**src/rtl/serial_arith_pkg.sv**
```systemverilog
`default_nettype none
// ============================================================
// Module   : serial_arith_pkg
// Brief    : State encodings and default width for the serial subtractor
// Revision : 1.0
// ============================================================
package serial_arith_pkg;

  localparam int DEFAULT_WIDTH = 8;

  localparam logic [1:0] IDLE = 2'd0;
  localparam logic [1:0] RUN  = 2'd1;
  localparam logic [1:0] DONE = 2'd2;

endpackage
`default_nettype wire

```
**src/rtl/full_subtractor.sv**
```systemverilog
`default_nettype none
// ============================================================
// Module   : full_subtractor
// Brief    : One-bit combinational subtractor with borrow in/out
// Revision : 1.0
// ============================================================
module full_subtractor (
  input  logic a,
  input  logic b,
  input  logic bin,
  output logic diff,
  output logic bout
);

  assign diff = a ^ b ^ bin;
  assign bout = (~a & b) | (~(a ^ b) & bin);

endmodule
`default_nettype wire

```
**src/rtl/serial_subtractor.sv**
```systemverilog
`default_nettype none
// ============================================================
// Module   : serial_subtractor
// Brief    : Bit-serial a - b, LSB first, one bit per clock
// Revision : 1.0
// ============================================================
module serial_subtractor
  import serial_arith_pkg::*;
#(
  parameter int WIDTH = DEFAULT_WIDTH
) (
  input  logic             clk,
  input  logic             rst,
  input  logic             start,
  input  logic [WIDTH-1:0] a,
  input  logic [WIDTH-1:0] b,
  output logic             busy,
  output logic             done,
  output logic [WIDTH-1:0] diff,
  output logic             borrow
);

  localparam int               CNT_W    = $clog2(WIDTH) + 1;
  localparam logic [CNT_W-1:0] CNT_LAST = CNT_W'(WIDTH - 1);

  logic [1:0]       state_q, state_d;
  logic [WIDTH-1:0] a_q, a_d;
  logic [WIDTH-1:0] b_q, b_d;
  logic [WIDTH-1:0] diff_q, diff_d;
  logic             bin_q, bin_d;
  logic             borrow_q, borrow_d;
  logic [CNT_W-1:0] cnt_q, cnt_d;
  logic             w_bit_diff;
  logic             w_bit_bout;

  full_subtractor u_fs (
    .a    (a_q[0]),
    .b    (b_q[0]),
    .bin  (bin_q),
    .diff (w_bit_diff),
    .bout (w_bit_bout)
  );

  always_comb begin
    state_d  = state_q;
    a_d      = a_q;
    b_d      = b_q;
    diff_d   = diff_q;
    bin_d    = bin_q;
    borrow_d = borrow_q;
    cnt_d    = cnt_q;
    case (state_q)
      IDLE: begin
        if (start) begin
          a_d     = a;
          b_d     = b;
          bin_d   = 1'b0;
          cnt_d   = '0;
          state_d = RUN;
        end
      end
      RUN: begin
        // Result bits enter at the MSB so the LSB lands at bit 0 after WIDTH shifts.
        diff_d = {w_bit_diff, diff_q[WIDTH-1:1]};
        a_d    = a_q >> 1;
        b_d    = b_q >> 1;
        bin_d  = w_bit_bout;
        if (cnt_q == CNT_LAST) begin
          borrow_d = w_bit_bout;
          state_d  = DONE;
        end else begin
          cnt_d = cnt_q + CNT_W'(1);
        end
      end
      DONE:    state_d = IDLE;
      default: state_d = IDLE;
    endcase
  end

  always_ff @(posedge clk or posedge rst) begin
    if (rst) begin
      state_q  <= IDLE;
      a_q      <= '0;
      b_q      <= '0;
      diff_q   <= '0;
      bin_q    <= 1'b0;
      borrow_q <= 1'b0;
      cnt_q    <= '0;
    end else begin
      state_q  <= state_d;
      a_q      <= a_d;
      b_q      <= b_d;
      diff_q   <= diff_d;
      bin_q    <= bin_d;
      borrow_q <= borrow_d;
      cnt_q    <= cnt_d;
    end
  end

  assign busy   = (state_q != IDLE);
  assign done   = (state_q == DONE);
  assign diff   = diff_q;
  assign borrow = borrow_q;

endmodule
`default_nettype wire
```
**config.mk**
```make
export PLATFORM = asap7
export DESIGN_NAME = serial_subtractor
export DESIGN_NICKNAME = d
export VERILOG_FILES = /design/src/rtl/serial_arith_pkg.sv /design/src/rtl/full_subtractor.sv /design/src/rtl/serial_subtractor.sv
export SDC_FILE = /design/constraint.sdc
export NUM_CORES = 1
export LEC_CHECK = 0
export BUFFER_PORTS_ARGS = -buffer_cell BUFx2_ASAP7_75t_R
export CORE_MARGIN = 2.5
export CORE_UTILIZATION = 55
export CORNER = TC
export CTS_CLUSTER_DIAMETER = 30
export DETAILED_ROUTE_END_ITERATION = 8
export PLACE_DENSITY = 0.79
export SLEW_MARGIN = 10
export SYNTH_ARGS = -nofsm -noshare
export SYNTH_HDL_FRONTEND = slang
export SYNTH_SLANG_ARGS = --single-unit
```
**constraint.sdc**
```tcl
# times in ps, capacitances in fF
create_clock -name clk -period 330 [get_ports clk]
set_input_delay 99 -clock clk [delete_from_list [all_inputs] [get_ports clk]]
set_output_delay 99 -clock clk [all_outputs]
set_load 2 [all_outputs]
```
==> impl_metrics.env, run 1 <==
export IMPL_setup_tns_final_ps=0
export IMPL_tritoncts="done"
export IMPL_finalHoldViolations=0
export IMPL_n_antenna_cell=0
export IMPL_hpwl_um=348.2
export IMPL_ctsRootBufferMaster="BUFx2"
export IMPL_arrival_ps=207
export IMPL_grt_usage=0.04379
export IMPL_synth_cell_types=27
export IMPL_synth_seq_cells=32
export IMPL_synthAdderAreaFrac=0.008439
export IMPL_synth_xor_area_share=0.006631
export IMPL_drt_iter0_markers=47
export IMPL_grt_max_degree=33
export IMPL_fin_crit_sh=0.9270
export IMPL_vias=1709
export IMPL_coreArea_sq_um=40.91
export IMPL_r2r_slack_ps=69
export IMPL_dp_cells=265
export IMPL_layout_commonest_cell="BUFx2"
export IMPL_gp_congestion=0.4806
export IMPL_finClkSkew_ps=5.614
export IMPL_min_delay_start="a_q[4]$_DFFE_PP0P_"
export IMPL_final_cells=273
export IMPL_grt_pass1_vias=1623
export IMPL_synth_comb_area_leader="compound AO/OA/AOI/OAI gates"
export IMPL_clk_latency_ps=52
export IMPL_finalCriticalPeriod_ps=305.9
export IMPL_outcome="completed"
export IMPL_wl_per_cell_um=1.758
export IMPL_portBuffers=29
export IMPL_total_leakage_power_uw=0.01780
export IMPL_crit_reg2reg_launch="state_q[1]$_DFFE_PP0P_"
export IMPL_viasPerCell=6.260
export IMPL_ys_seq_area_frac=0.5015
export IMPL_grt_overflow=0
export IMPL_min_path_type="register to register"
export IMPL_total_power_uw=675.9
export IMPL_r2r_end="b_q[3]$_DFFE_PP0P_"
export IMPL_boundaryPins=30
export IMPL_postRouteAntennaNets=0
export IMPL_stdcell_area_sq_um=29.25
export IMPL_min_to="a_q[4]$_DFFE_PP0P_"
export IMPL_place_area_sq_um=28.30
export IMPL_setup_slack_ps=24.09
export IMPL_drcViolationCount=0
export IMPL_seqCellArea_sq_um=12.13
export IMPL_place_ws_ps=73.13
export IMPL_hold_path_cell_count=1
export IMPL_tightest_slew_ps=97.26
export IMPL_ir_drop_mv=7.581
export IMPL_finalWirelength_um=480
export IMPL_relSlewSlack=0.6961
export IMPL_synthCells=165
export IMPL_ctsHoldBuffers=0
export IMPL_syn_area_sq_um=24.19
export IMPL_clk_path_buf_depth=2
export IMPL_rows=23
export IMPL_clk_pin_slew_ps=31
export IMPL_area_growth_syn_to_layout_pct=20.92
export IMPL_htree_levels=2
export IMPL_rsz0062_at_grt="no"
export IMPL_drive_gt1_frac=0.3172
export IMPL_fin_nets=246
export IMPL_drv_cap=0
export IMPL_die_x_um=11.63
export IMPL_worstSetupEndpointType="output port"
export IMPL_nFillCells=221
export IMPL_cts_buffers=5
export IMPL_most_common_layout_cells="34 x BUFx2, 32 x DFFASRHQNx1, 32 x TIEHIx1"
export IMPL_critPathLaunchType="register"
export IMPL_syn_area_per_cell_sq_um=0.1466
export IMPL_dieArea_sq_um=135.3
export IMPL_drv_slew=0
export IMPL_worstSetupPathType="register to output port"
export IMPL_synth_compound_area_frac=0.2417
export IMPL_cts_sinks=32
export IMPL_power_density_nw_per_um2=23110
export IMPL_crit_required_ps=231
export IMPL_multiInputGateArea_sq_um=9.433
export IMPL_r2r_cells=5
export IMPL_cts_resized=0
export IMPL_critPathMaxFanout=8
export IMPL_postCtsSetupBuffers=0
export IMPL_max_freq_ghz=3.269
export IMPL_synth_simple_area_share=0.1332
export IMPL_start_util=0.5912
export IMPL_finalSetupViolCount=0
export IMPL_fp_dieH_um=11.63
export IMPL_synth_yosys_warnings=1
export IMPL_dr_pass1_iters=2
export IMPL_grt_pass1_wl_um=773
power by group:
group          internal, uW  total (uW)  switching (uW)
Clock                  50.7        89.9            39.1
Combinational           170         350             180
Sequential              194         236            42.2
Total                   414         676             262
area by class of cell:
| class | instances | area share |
|---|---|---|
| clock buffer | 8 | 0.03240 |
| multi-input combinational | 89 | 0.3225 |
| tap | 46 | 0.04586 |
| timing repair buffer | 33 | 0.08425 |
| sequential | 32 | 0.4148 |
| inverter | 33 | 0.05234 |
| tie | 32 | 0.04786 |
worst max path at each step:
stage / cells past startpoint / to / from / slack, ps
2_1_floorplan: 4 / done / state_q[1]$_DFFE_PP0P_ / 82
3_3_place_gp: 5 / a_q[6]$_DFFE_PP0P_ / state_q[1]$_DFFE_PP0P_ / 78
3_5_place_dp: 5 / b_q[4]$_DFFE_PP0P_ / state_q[1]$_DFFE_PP0P_ / 73
4_1_cts: 3 / done / state_q[1]$_DFFE_PP0P_ / 23
5_1_grt: 3 / done / state_q[1]$_DFFE_PP0P_ / 17
6_report: 3 / done / state_q[1]$_DFFE_PP0P_ / 24
state kept, by name (all words and copies together) (netlist names):
signal	count
bin_q	1
state_q	2
cnt_q	4
a_q	8
diff	8
borrow	1
b_q	8
cell usage after synthesis (all sizes together):
cell       number  area (sq um)
OR3            24         2.100
AOI21          17         1.983
OAI21           2        0.2333
AO32            1        0.1166
XNOR2           1        0.1604
AO21            3        0.2624
AOI22           1        0.1458
OR2             1       0.08748
AND2            3        0.3208
INV            33         1.531
TIEHI           1       0.04374
AO22            2        0.2624
OA211          14         1.633
NAND2           3        0.2624
OAI22           2        0.2916
AND3            2        0.1895
NOR2            3        0.2624
BUF            10         1.050
OA21            9        0.9185
FA              1        0.2041
DFFASRHQN      32         12.13
logic make-up after synthesis:
family,Yosys count
xor gates and xnor gates,1
adders and majority gates,1
other,1
buffers and inverters,43
AOI/OAI and AO/OA,51
and+or+nand+nor,36
DFF,32
metal layers:
layer | wire (um) | global-route usage | part of all wire | vias to the layer above
M1 | - | - | - | 636
M4 | 58 | 0.02234 | 0.12 | 21
M7 | 0 | 0 | 0 | -
M3 | 247 | 0.09030 | 0.51 | 137
M2 | 146 | 0.08204 | 0.30 | 913
M5 | 27 | 0.01890 | 0.056 | 2
M6 | 0 | 0 | 0 | 0
critical path, stage by stage (launching register included):
cell,delay (ps)
DFFASRHQNx1,97
INVx3,14
AND2x2,23
BUFx2,21
stage by stage:
| stage | hold slack (ps) | util |
|---|---|---|
| global placement | 56.87 | 0.6917 |
| floorplan | 54.97 | - |
| finish | 55.65 | 0.7149 |
| CTS | 55.95 | 0.7149 |
| detailed placement | 57.39 | 0.6917 |
| global route | 57.77 | 0.7149 |
Power figures use the tool's default switching activity.
==> inputs of run 2 (changes only) <==
CORE_MARGIN = 0.75   (was 2.5)
==> run 2 against run 1 <==
Register-to-register slack hardly changed. Cell area rose by 0.50%. Clock power shrank 1%. Critical path type unchanged. Largest power group unchanged.
==> impl_metrics.env, run 2 (synthesis results as in run 1) <==
export IMPL_grt_overflow=0
export IMPL_finalCriticalPeriod_ps=312.5
export IMPL_power_density_nw_per_um2=22880
export IMPL_htree_levels=2
export IMPL_finalSetupViolCount=0
export IMPL_relSlewSlack=0.6913
export IMPL_start_util=0.5666
export IMPL_clk_pin_slew_ps=31
export IMPL_max_freq_ghz=3.200
export IMPL_boundaryPins=30
export IMPL_hold_path_cell_count=1
export IMPL_ir_drop_mv=4.437
export IMPL_finalWirelength_um=396
export IMPL_arrival_ps=213
export IMPL_crit_reg2reg_launch="state_q[0]$_DFFE_PP0P_"
export IMPL_worstSetupEndpointType="output port"
export IMPL_ctsHoldBuffers=0
export IMPL_top_layer="M5"
export IMPL_gp_congestion=0.4993
export IMPL_tightest_slew_ps=98.79
export IMPL_die_x_um=8.131
export IMPL_hpwl_um=289.6
export IMPL_crit_required_ps=231
export IMPL_wl_per_cell_um=1.435
export IMPL_drv_cap=0
export IMPL_min_to="a_q[6]$_DFFE_PP0P_"
export IMPL_dieArea_sq_um=66.11
export IMPL_drt_m2_wl_um=146
export IMPL_clockPowerShare=0.132
export IMPL_p_sw_uw=256.9
export IMPL_portBuffers=29
export IMPL_grt_pass1_wl_um=693
export IMPL_fin_crit_sh=0.9469
export IMPL_min_path_type="register to register"
export IMPL_postRouteAntennaNets=0
export IMPL_critPathMaxFanout=11
export IMPL_coreArea_sq_um=42.69
export IMPL_drcViolationCount=0
export IMPL_most_common_layout_cells="34 x BUFx2, 32 x DFFASRHQNx1, 32 x TIEHIx1"
export IMPL_cts_resized=0
export IMPL_grt_pass1_vias=1591
export IMPL_finClkSkew_ps=4.704
export IMPL_r2r_slack_ps=71
export IMPL_n_antenna_cell=0
export IMPL_setup_tns_final_ps=0
export IMPL_postCtsSetupBuffers=0
export IMPL_dr_wl_m3_um=194
export IMPL_total_leakage_power_uw=0.01798
export IMPL_switching_share=0.3820
export IMPL_rsz0062_at_grt="no"
export IMPL_viasPerCell=6.065
export IMPL_clk_latency_ps=51
export IMPL_vias=1674
export IMPL_drv_slew=0
export IMPL_worstSetupPathType="register to output port"
export IMPL_outcome="completed"
export IMPL_area_growth_syn_to_layout_pct=21.52
export IMPL_cts_buffers=5
export IMPL_grt_usage=0.08290
export IMPL_dr_pass1_iters=4
export IMPL_fp_dieH_um=8.131
export IMPL_grt_max_degree=33
export IMPL_comb_power_share=0.516
export IMPL_cts_sinks=32
export IMPL_seqPwrFrac=0.352
export IMPL_tritoncts="done"
export IMPL_holdWs_ps=55.73
export IMPL_r2r_cells=4
export IMPL_min_delay_start="a_q[6]$_DFFE_PP0P_"
export IMPL_route_m4_wl_um=40
export IMPL_total_power_uw=672.5
export IMPL_drt_iter0_markers=30
export IMPL_finalHoldViolations=0
export IMPL_critPathLaunchType="register"
export IMPL_drive_gt1_frac=0.3202
export IMPL_rows=24
export IMPL_power_internal_uw=415.6
export IMPL_layout_commonest_cell="BUFx2"
export IMPL_clk_path_buf_depth=2
export IMPL_fin_nets=247
export IMPL_ctsRootBufferMaster="BUFx2"
export IMPL_r2r_end="b_q[2]$_DFFE_PP0P_"
-- run 2: final cells by class --
cell class                 count  area (sq um)
clock buffer                   8        0.9477
timing repair buffer          34         2.552
inverter                      33         1.531
fill                         231         13.30
tie                           32         1.400
tap                           48         1.400
sequential                    32         12.13
multi-input combinational     89         9.433
-- run 2: worst max-delay path: stages (launching register included) --
cell         delay, ps
DFFASRHQNx1        102
AND2x2              39
BUFx2               22
-- run 2: worst max path at each step --
stage,start,end,depth (start not counted)
global placement,state_q[0]$_DFFE_PP0P_,b_q[3]$_DFFE_PP0P_,4
finish,state_q[0]$_DFFE_PP0P_,done,2
detailed placement,state_q[0]$_DFFE_PP0P_,b_q[3]$_DFFE_PP0P_,4
CTS,state_q[0]$_DFFE_PP0P_,done,2
floorplan,state_q[1]$_DFFE_PP0P_,done,4
global route,state_q[0]$_DFFE_PP0P_,done,2
-- run 2: power groups by stage --
stage	combinational, uW	clock, uW	sequential [uW]
floorplan	325	0	229
global placement	341	0	239
detailed placement	347	0	241
CTS	348	89.7	237
global route	367	94.0	241
finish	347	88.8	237
-- run 2: metrics by stage --
stage                 util  std cells  instance area [sq um]  setup slack (ps)
floorplan                -        196                  25.54             81.95
global placement    0.6663        268                  28.45             71.51
detailed placement  0.6663        268                  28.45             68.65
CTS                 0.6885        276                  29.39             14.40
global route        0.6885        276                  29.39             7.450
finish              0.6885        276                  29.39             17.53
-- run 2: layer usage --
metal | vias to the layer above | track usage
M1 | 638 | -
M2 | 916 | 0.1834
M3 | 102 | 0.1570
M4 | 18 | 0.03563
M5 | 0 | 0.03162
M6 | 0 | 0
M7 | - | 0
==> inputs of run 3 (changes only) <==
MAX_ROUTING_LAYER = M5   (was unset)
==> run 3 against run 2 <==
Critical path depth unchanged. Critical path type unchanged. Die area did not move. Clock skew rose by 0.54 ps. Count of clock-buffer cells in the layout is the same. Critical endpoint unchanged.
==> impl_metrics.env, run 3 (synthesis results as in run 1) <==
export IMPL_place_area_sq_um=28.45
export IMPL_grt_overflow=0
export IMPL_cpPeakStageDelay_ps=103
export IMPL_dp_cells=268
export IMPL_coreArea_sq_um=42.69
export IMPL_outcome="completed"
export IMPL_setup_tns_final_ps=0
export IMPL_grt_pass1_wl_um=694
export IMPL_critPathLaunchType="register"
export IMPL_cts_buffers=5
export IMPL_rsz0062_at_grt="no"
export IMPL_drcViolationCount=0
export IMPL_clk_pin_slew_ps=32
export IMPL_min_path_type="register to register"
export IMPL_dieArea_sq_um=66.11
export IMPL_setup_slack_ps=16.77
export IMPL_total_power_uw=674.2
export IMPL_power_density_nw_per_um2=22940
export IMPL_total_leakage_power_uw=0.01798
export IMPL_path_cells="AND2x2, BUFx2"
export IMPL_max_freq_ghz=3.193
export IMPL_gp_congestion=0.5519
export IMPL_dr_pass1_iters=2
export IMPL_start_util=0.5666
export IMPL_finalWirelength_um=404
export IMPL_boundaryPins=30
export IMPL_r2r_cells=4
export IMPL_drv_slew=0
export IMPL_hold_path_cell_count=1
export IMPL_arrival_ps=214
export IMPL_final_cells=276
export IMPL_finalCriticalPeriod_ps=313.2
export IMPL_fp_dieH_um=8.131
export IMPL_hpwl_um=293.5
export IMPL_clk_path_buf_depth=2
export IMPL_cts_resized=0
export IMPL_ctsRootBufferMaster="BUFx2"
export IMPL_stdcell_area_sq_um=29.39
export IMPL_finClkSkew_ps=5.246
export IMPL_cts_sinks=32
export IMPL_relSlewSlack=0.6889
export IMPL_nFillCells=236
export IMPL_grt_max_degree=33
export IMPL_ctsHoldBuffers=0
export IMPL_most_common_layout_cells="34 x BUFx2, 32 x DFFASRHQNx1, 32 x TIEHIx1"
export IMPL_drv_cap=0
export IMPL_fin_nets=247
export IMPL_rows=24
export IMPL_postRouteAntennaNets=0
export IMPL_worstSetupPathType="register to output port"
export IMPL_grt_usage=0.1073
export IMPL_wl_per_cell_um=1.464
export IMPL_clk_latency_ps=51
export IMPL_worst_path_max_delay_cell="DFFASRHQNx1"
export IMPL_layout_commonest_cell="BUFx2"
export IMPL_worstSetupEndpointType="output port"
export IMPL_n_antenna_cell=0
export IMPL_tightest_slew_ps=99.55
export IMPL_finalSetupViolCount=0
export IMPL_grt_pass1_vias=1579
export IMPL_portBuffers=29
export IMPL_critPathMaxFanout=11
export IMPL_drt_iter0_markers=25
export IMPL_fin_crit_sh=0.9492
export IMPL_crit_required_ps=231
export IMPL_tritoncts="done"
export IMPL_finalHoldViolations=0
export IMPL_postCtsSetupBuffers=0
export IMPL_viasPerCell=6.014
export IMPL_htree_levels=2
export IMPL_vias=1660
export IMPL_place_ws_ps=69.77
export IMPL_drive_gt1_frac=0.3202
export IMPL_die_x_um=8.131
export IMPL_area_growth_syn_to_layout_pct=21.52
export IMPL_ir_drop_mv=5.202
==> run 3: cell counts in the layout (fill, tap and decap cells not counted) <==
Identical to the previous run, type by type.
==> run 3: report_power, final <==
part / total, uW / leakage, uW / switching [uW] / internal [uW]
sequential: 237 / 0.00573 / 42.9 / 194
clock: 89.4 / 0.00119 / 38.7 / 50.7
combinational: 348 / 0.0111 / 177 / 171
total: 674 / 0.0180 / 259 / 416
==> run 3: stage by stage <==
step	hold slack [ps]	utilization
finish	55.75	0.6885
global route	58.10	0.6885
CTS	56.20	0.6885
detailed placement	57.41	0.6663
global placement	56.50	0.6663
floorplan	54.97	-
==> run 3: final timing paths <==
path / startpoint / to / slack, ps
max in group asynchronous: rst / cnt_q[0]$_DFFE_PP0P_ / 222
worst min register to register: a_q[6]$_DFFE_PP0P_ / a_q[6]$_DFFE_PP0P_ / 56
worst max-delay path: state_q[0]$_DFFE_PP0P_ / done / 17
worst max register to register: state_q[0]$_DFFE_PP0P_ / b_q[3]$_DFFE_PP0P_ / 70
worst min-delay path: a_q[6]$_DFFE_PP0P_ / a_q[6]$_DFFE_PP0P_ / 56
min in group asynchronous: rst / a_q[2]$_DFFE_PP0P_ / 78
==> run 3: area by class of cell <==
type / instances / area (sq um) / share of cell area
Clock buffer: 8 / 0.9477 / 0.03224
Inverter: 33 / 1.531 / 0.05208
Multi-Input combinational cell: 89 / 9.433 / 0.3209
Sequential cell: 32 / 12.13 / 0.4127
Tap cell: 48 / 1.400 / 0.04762
Tie cell: 32 / 1.400 / 0.04762
Timing Repair Buffer: 34 / 2.552 / 0.08681
==> run 3: worst max-delay path: cells and delay by family, from the launching register on <==
| family | cells | cell delay (ps) |
|---|---|---|
| buffers and inverters | 1 | 22 |
| DFF | 1 | 103 |
| and+or+nand+nor | 1 | 39 |
==> run 3: routing by layer <==
metal,GRT usage,vias to the layer above,wire [um]
M2,0.1857,915,158
M5,0.03162,0,14
M6,-,0,0
M4,0.02563,19,32
M3,0.1603,88,198
M1,-,638,-
M7,-,-,0
